--- src/rtl/dual_issue_scoreboard.sv ---
// Dual-issue issue-stage scoreboard.
// Grants zero, one or two instructions per cycle from the decode pair. Grants are
// combinational. A per-register countdown models when each in-flight result becomes
// forwardable. Slot 1 never issues without slot 0, so the pair always stays in program order.
module dual_issue_scoreboard #(
    parameter int unsigned REG_ADDR_WIDTH = 7,
    parameter int unsigned LAT_WIDTH      = 4,
    parameter int unsigned CNT_WIDTH      = 16
) (
    input  logic                      clk,
    input  logic                      reset,
    input  logic                      flush,
    // Slot 0 (older instruction)
    input  logic                      i0_valid,
    input  logic                      i0_pipe,
    input  logic [REG_ADDR_WIDTH-1:0] i0_ra,
    input  logic [REG_ADDR_WIDTH-1:0] i0_rb,
    input  logic [REG_ADDR_WIDTH-1:0] i0_rc,
    input  logic [2:0]                i0_use,
    input  logic [REG_ADDR_WIDTH-1:0] i0_rt,
    input  logic                      i0_wr,
    input  logic [LAT_WIDTH-1:0]      i0_lat,
    // Slot 1 (younger instruction)
    input  logic                      i1_valid,
    input  logic                      i1_pipe,
    input  logic [REG_ADDR_WIDTH-1:0] i1_ra,
    input  logic [REG_ADDR_WIDTH-1:0] i1_rb,
    input  logic [REG_ADDR_WIDTH-1:0] i1_rc,
    input  logic [2:0]                i1_use,
    input  logic [REG_ADDR_WIDTH-1:0] i1_rt,
    input  logic                      i1_wr,
    input  logic [LAT_WIDTH-1:0]      i1_lat,
    // Grants and status
    output logic                      issue0,
    output logic                      issue1,
    output logic                      dual_issue,
    output logic                      stall,
    output logic [CNT_WIDTH-1:0]      stall_count
);

    localparam int unsigned NumRegs = 2 ** REG_ADDR_WIDTH;

    typedef logic [REG_ADDR_WIDTH-1:0] addr_t;
    typedef logic [LAT_WIDTH-1:0]      lat_t;
    typedef logic [CNT_WIDTH-1:0]      cnt_t;

    // Remaining cycles until each register's pending result is forwardable.
    lat_t busy_q [NumRegs];
    lat_t busy_d [NumRegs];
    cnt_t stall_count_q;
    cnt_t stall_count_d;

    logic [NumRegs-1:0] reg_busy;

    logic i0_blocked;
    logic i1_blocked;
    logic i1_raw;
    logic i1_waw;
    logic i1_struct;
    logic ld0;
    logic ld1;
    lat_t ld0_val;
    lat_t ld1_val;

    // Collapse each countdown to a single busy flag.
    always_comb begin
        reg_busy = '0;
        for (int unsigned r = 0; r < NumRegs; r++) begin
            reg_busy[r] = (busy_q[r] != '0);
        end
    end

    // Source blocking, intra-pair hazards and the grant decision.
    always_comb begin
        // use bits are ordered {ra, rb, rc}
        i0_blocked = (i0_use[2] & reg_busy[i0_ra])
                   | (i0_use[1] & reg_busy[i0_rb])
                   | (i0_use[0] & reg_busy[i0_rc]);
        i1_blocked = (i1_use[2] & reg_busy[i1_ra])
                   | (i1_use[1] & reg_busy[i1_rb])
                   | (i1_use[0] & reg_busy[i1_rc]);

        // Slot 0's result is never forwardable in the same cycle, so any in-pair consumer waits.
        i1_raw = i0_wr & ((i1_use[2] & (i1_ra == i0_rt))
                        | (i1_use[1] & (i1_rb == i0_rt))
                        | (i1_use[0] & (i1_rc == i0_rt)));
        i1_waw    = i0_wr & i1_wr & (i0_rt == i1_rt);
        i1_struct = (i1_pipe == i0_pipe);

        issue0 = i0_valid & ~flush & ~reset & ~i0_blocked;
        issue1 = issue0 & i1_valid & ~i1_blocked & ~i1_struct & ~i1_raw & ~i1_waw;
        dual_issue = issue0 & issue1;
        stall = i0_valid & ~issue0 & ~flush & ~reset;
    end

    // Countdown load values; a zero latency behaves like a one-cycle latency.
    always_comb begin
        ld0 = issue0 & i0_wr;
        ld1 = issue1 & i1_wr;
        ld0_val = (i0_lat == '0) ? '0 : i0_lat - lat_t'(1);
        ld1_val = (i1_lat == '0) ? '0 : i1_lat - lat_t'(1);
    end

    // Per-register next state: a fresh load overrides the running countdown.
    always_comb begin
        for (int unsigned r = 0; r < NumRegs; r++) begin
            busy_d[r] = busy_q[r];
            if (ld0 && (i0_rt == addr_t'(r))) begin
                busy_d[r] = ld0_val;
            end else if (ld1 && (i1_rt == addr_t'(r))) begin
                busy_d[r] = ld1_val;
            end else if (busy_q[r] != '0) begin
                busy_d[r] = busy_q[r] - lat_t'(1);
            end
        end
    end

    // Saturating stall counter next state.
    always_comb begin
        stall_count_d = stall_count_q;
        if (stall && (stall_count_q != '1)) begin
            stall_count_d = stall_count_q + cnt_t'(1);
        end
    end

    // State registers with synchronous reset.
    always_ff @(posedge clk) begin
        if (reset) begin
            for (int unsigned r = 0; r < NumRegs; r++) begin
                busy_q[r] <= '0;
            end
            stall_count_q <= '0;
        end else begin
            for (int unsigned r = 0; r < NumRegs; r++) begin
                busy_q[r] <= busy_d[r];
            end
            stall_count_q <= stall_count_d;
        end
    end

    assign stall_count = stall_count_q;

endmodule

--- config.mk ---
export PLATFORM = ihp-sg13g2
export DESIGN_NAME = dual_issue_scoreboard
export DESIGN_NICKNAME = d
export VERILOG_FILES = /design/src/rtl/dual_issue_scoreboard.sv
export SDC_FILE = /design/constraint.sdc
export NUM_CORES = 2
export LEC_CHECK = 0
export BUFFER_PORTS_ARGS = -buffer_cell sg13g2_buf_4
export CAP_MARGIN = 20
export CORE_MARGIN = 22
export CORE_UTILIZATION = 45
export CTS_CLUSTER_SIZE = 7
export DETAILED_ROUTE_END_ITERATION = 8
export GPL_ROUTABILITY_DRIVEN = 0
export HOLD_SLACK_MARGIN = 0.1
export PLACE_DENSITY_LB_ADDON = 0.08
export SLEW_MARGIN = 20
export SYNTH_ARGS = -nofsm -noshare
export SYNTH_HDL_FRONTEND = slang
export SYNTH_SLANG_ARGS = --single-unit
export TNS_END_PERCENT = 10
--- constraint.sdc ---
create_clock -name clk -period 4 [get_ports clk]
set_clock_uncertainty 0.05 [all_clocks]
set_input_delay 0.2 -clock clk [delete_from_list [all_inputs] [get_ports clk]]
set_output_delay 0.2 -clock clk [all_outputs]
set_load 0.005 [all_outputs]
Word-level counts from Yosys, hierarchy flattened
Memory sizes are Yosys's and may differ from the RTL's.
Index checks and enable logic that the tools add are counted.
{"block": "classes", "mux": 529, "n_eq_ne": 260, "n_reduce_logical": 389, "order_cmp": 6, "add_sub_neg": 131, "n_bitwise": 168}
{"operator": "4-bit 2-to-1 mux", "n": 514}
{"operator": "7-bit equality test, second input constant", "n": 128}
{"operator": "4-bit by 1-bit subtractor with 4-bit output, second input constant", "n": 130}
{"operator": "4-bit nonzero test", "n": 128}
{"operator": "7-bit by 6-bit equality test with 1-bit output, second input constant", "n": 64}
{"operator": "1-bit logical AND", "n": 257}
{"operator": "7-bit by 5-bit equality test with 1-bit output, second input constant", "n": 32}
{"operator": "1-bit bitwise OR", "n": 134}
{"operator": "7-bit by 4-bit equality test with 1-bit output, second input constant", "n": 16}
{"operator": "7-bit by 3-bit equality test with 1-bit output, second input constant", "n": 8}
{"operator": "7-bit by 8-bit < comparator with 1-bit output, second input constant", "n": 6}
{"operator": "1-bit binary-select mux with 7-bit select", "n": 6}
{"operator": "7-bit by 2-bit equality test with 1-bit output, second input constant", "n": 4}
{"operator": "7-bit equality test", "n": 4}
{"operator": "1-bit AND", "n": 26}
{"operator": "16-bit by 1-bit adder with 16-bit output, second input constant", "n": 1}
{"operator": "16-bit != test, second input constant", "n": 1}
{"operator": "7-bit by 1-bit equality test with 1-bit output, second input constant", "n": 2}
{"operator": "7-bit logical NOT", "n": 2}
{"operator": "1-bit 2-to-1 mux", "n": 9}
{"operator": "4-bit logical NOT", "n": 2}
{"operator": "1-bit inverter", "n": 8}
{"operator": "1-bit equality test", "n": 1}
{"block": "word_totals", "input_bits": 79, "regBits": 16, "memories": 1, "wordCells": 1485, "ram_bits": 512}
{"name": "busy_q", "depth": 128, "width": 4, "read_ports": 128, "rd_ports_with_merged_regs": 0, "write_ports": 128, "line": "48", "rtl": "lat_t busy_q [NumRegs];"}

Longest topological paths before layout
{"block": "logic_depth", "word_depth": 18, "mapped_depth": 20}

Worst setup path after synthesis
No wires, ideal clock.
{"block": "synth_path", "path_kind": "reg-to-reg", "from": "memory busy_q[1][176] (netlist bit)", "to": "memory busy_q[1][111] (netlist bit)", "n_path_buf": 6, "arrival_time_ns": 2.206, "slack_ns": 1.606, "setup_ns": 0.138, "path_stages_with_launch": 18, "path_cell_list": "dfrbpq_1 -> buf_2 -> or4_1 -> buf_2 -> mux2_1 -> a221oi_1 -> a221oi_1 -> o21ai_1 -> nand3_1 -> buf_2 -> a21oi_2 -> buf_8 -> nand4_1 -> buf_4 -> buf_8 -> nor4_2 -> mux2_1 -> a221oi_1"}
{"item": "from (decl)", "line": "48"}

==> impl_metrics.tcl <==
set metrics [dict create \
    final_common_cell "buf_1" \
    start_kind "flip-flop" \
    syn_to_final_growth_pct 5.72 \
    cts-root-buf "buf_16" \
    tritoncts "built" \
    grt_pass1_wl_um 435000 \
    wl_per_cell_um 49.5 \
    fp.dieArea_mm2 0.236 \
    seq_area_frac_synth_pct 29.5 \
    clock_sinks 528 \
    clk_pin_slew_ps 30 \
    synth_comb_area_leader "simple AND/OR/NAND/NOR gates" \
    cellInternalPower_mw 12.3 \
    rows 116 \
    floorplan.initialDensity_pct 45.4 \
    synthXorXnorAreaFrac_pct 1.64 \
    p_per_area_mw_per_mm2 180 \
    cp-end-kind "flip-flop" \
    fin_crit_ps 3720 \
    rrSetupSlack_ps 280 \
    mostFrequentLayoutCells "644 x buf_1, 528 x dfrbpq_1, 528 x tiehi" \
    ys_ff_latch 528 \
    dp_slack_ps 301 \
    yosys.area.top_type_share_pct 29.5 \
    power.leakage_nw 6690 \
    synth.avg_cell_area_um2 14.1 \
    nets 6596 \
    ys_types 37 \
    sw_frac_of_total_pct 26.1 \
    first_pass_iters 6 \
    fmax_mhz 268 \
    overflow 0 \
    wirelength_um 323000 \
    die_x_um 486 \
    max_cap_violations 0 \
    regToRegEndpoint "busy_q[0][79]" \
    synth_compound_area_share_pct 15.9 \
    min-delay-start "i0_lat[2]" \
    tightest_slew_ps 1070 \
    cts_max_path_buffers 3 \
    holdPathStages 3 \
    reg2reg_depth 13 \
    grt_usage_pct 17.1 \
    drc 0 \
    io_pins 99 \
    core-area_mm2 0.194 \
    ctsHtreeMaxLevel 4 \
    combPwrFrac_pct 21.4 \
    ant_nets 0 \
    ys_warn_count 1 \
    crit_type "reg -> reg" \
    status "complete, but fails checks" \
    die_h_um 486 \
    instances_no_fill 6521 \
    crit_required_ps 4180 \
    num-fill-cells 11706 \
    antenna_found_initial 2 \
    clock_latency_ps 390 \
    dpl-instance-area_mm2 0.0883 \
    cts_made_buffers 93 \
    setup_viol 0 \
    synthMuxAreaShare_pct 12.3 \
    tap_cells 0 \
    place_hpwl_um 261000 \
    finalCritPeriodShare_pct 93.1 \
    synth_area_mm2 0.0878 \
    synth_largest_area_cell "dfrbpq_1" \
    multi_input_area_mm2 0.0507 \
    drv_slew 0 \
    post-route-worst-setup-slack_ps 275 \
    netlist_instances 6238 \
    synth_area_leaders "dfrbpq_1 29%, mux2_1 7.9%, buf_1 6.4%, a221oi_1 6.1%, mux4_1 4.4%" \
    yosys.area_share.simple_pct 27.9 \
    drive_gt1_share_pct 6.70 \
    dp.cells 6415 \
    drv_fanout 1 \
    vias 50224 \
    viasPerCell 7.70 \
    grt_start_max_net_pins 17 \
    clockPowerShare_pct 32.5 \
    cp_max_fo 8 \
    hold_viol_final 0 \
    crit_arrival_ps 3900 \
    slew_headroom_pct 57.3 \
    fin_setup_tns_ps 0 \
    hold_path_class "in -> reg" \
    timing.rr.start "busy_q[0][185]" \
    grt_pass1_vias 46905 \
    seqPwrFrac_pct 46.1 \
    power_switching_mw 4.36 \
    ir_worst_vdd_mv 11.7 \
    fin_area_mm2 0.0929 \
    hold_path_end "busy_q[0][238]" \
    violations "max-fanout violations" \
    io_buffers 98 \
    final-seq-area_mm2 0.0259 \
    drt-initial-drc-count 5533 \
    rsz0062_at_grt "no" \
]
==> registers in the layout, summed over array words and instances, names as in the netlist <==
register,cells
busy_q,512
stall_count,16
==> metrics by stage <==
| stage | utilization (%) | power, mW | hold WS [ps] |
|---|---|---|---|
| detailed placement | 45.6 | 11.1 | 272 |
| CTS | 47.9 | 16.5 | 109 |
| global route | 47.9 | 17.1 | 137 |
| finish | 48.0 | 16.7 | 224 |
| global placement | 45.6 | 11.1 | 268 |
| floorplan | - | 10.1 | 243 |
==> power by group through the flow <==
stage                     clock, mW  combinational (mW)  sequential (mW)
after CTS                      5.40                3.42             7.69
after floorplan                   0                2.51             7.60
after global placement            0                3.41             7.74
after global routing           5.62                3.72             7.72
final                          5.42                3.58             7.70
after detailed placement          0                3.40             7.74
==> metal layers <==
metal   up-vias  GRT usage [%]  wire (µm)
Metal5        -           1.20       8630
Metal4      437           3.29      36300
Metal3     3444           28.9     148000
Metal2    23763           36.0     129000
Metal1    22580              -          -
==> worst max-delay path, stage by stage, from the launching register on <==
cell and delay, ps:
dfrbpq_1 200, nor4_2 580, mux4_1 330, mux2_1 150, nor3_1 90, nor4_1 140
a22oi_1 200, or2_1 160, a21o_1 310, buf_2 240, nor3_1 480, buf_1 310
a221oi_1 140, or3_1 200
==> synth_stat cells, drive strengths merged <==
| cell | instances |
|---|---|
| or3 | 40 |
| a21o | 147 |
| a21oi | 348 |
| mux4 | 102 |
| o21ai | 258 |
| nor2 | 514 |
| xnor2 | 46 |
| nor3 | 300 |
| a221oi | 369 |
| tiehi | 1 |
| and4 | 20 |
| and3 | 18 |
| nand2 | 459 |
| or4 | 84 |
| mux2 | 381 |
| nand2b | 126 |
| dfrbpq | 528 |
| buf | 1196 |
| and2 | 94 |
| nor2b | 100 |
| nand3b | 90 |
| inv | 126 |
| xor2 | 53 |
| or2 | 137 |
| nand3 | 244 |
| nand4 | 109 |
| nor4 | 237 |
| a22oi | 111 |
==> worst max-delay path by stage <==
| stage | from | end | cells after the start |
|---|---|---|---|
| 2_1_floorplan | busy_q[1][176] | busy_q[1][111] | 17 |
| 3_3_place_gp | i0_rb[1] | busy_q[0][223] | 16 |
| 3_5_place_dp | i0_rb[1] | busy_q[0][71] | 16 |
| 4_1_cts | busy_q[1][196] | stall | 15 |
| 5_1_grt | busy_q[0][186] | stall | 15 |
| 6_report | busy_q[0][185] | busy_q[0][79] | 13 |
==> cells by family (layout without fill, tap and decap cells) <==
| logic type | count (synthesis) | after routing |
|---|---|---|
| compound gates | 1233 | 1233 |
| buf+inv | 1322 | 1077 |
| flops | 528 | 528 |
| mux | 483 | 483 |
| simple gates | 2572 | 2572 |
| xor+xnor | 99 | 99 |
| other cells | 1 | 529 |
==> repair_timing <==
item | in CTS | in global routing
gates resized for setup | 0 | 4
setup buffers | 0 | 5
hold buffers | 2 | 0
endpoints found under the hold margin | 6 | 0
setup endpoints to repair | 0 | 8
==> layout make-up <==
cell class / instances / area share (%)
Clock inverter: 1 / 0.0117
Clock buffer: 97 / 4.74
Sequential cell: 528 / 27.9
Multi-Input combinational cell: 4387 / 54.6
Timing Repair Buffer: 853 / 7.88
Antenna cell: 1 / 0.00586
Tie cell: 528 / 4.13
Inverter: 126 / 0.748
Power figures use the tool's default switching activity.
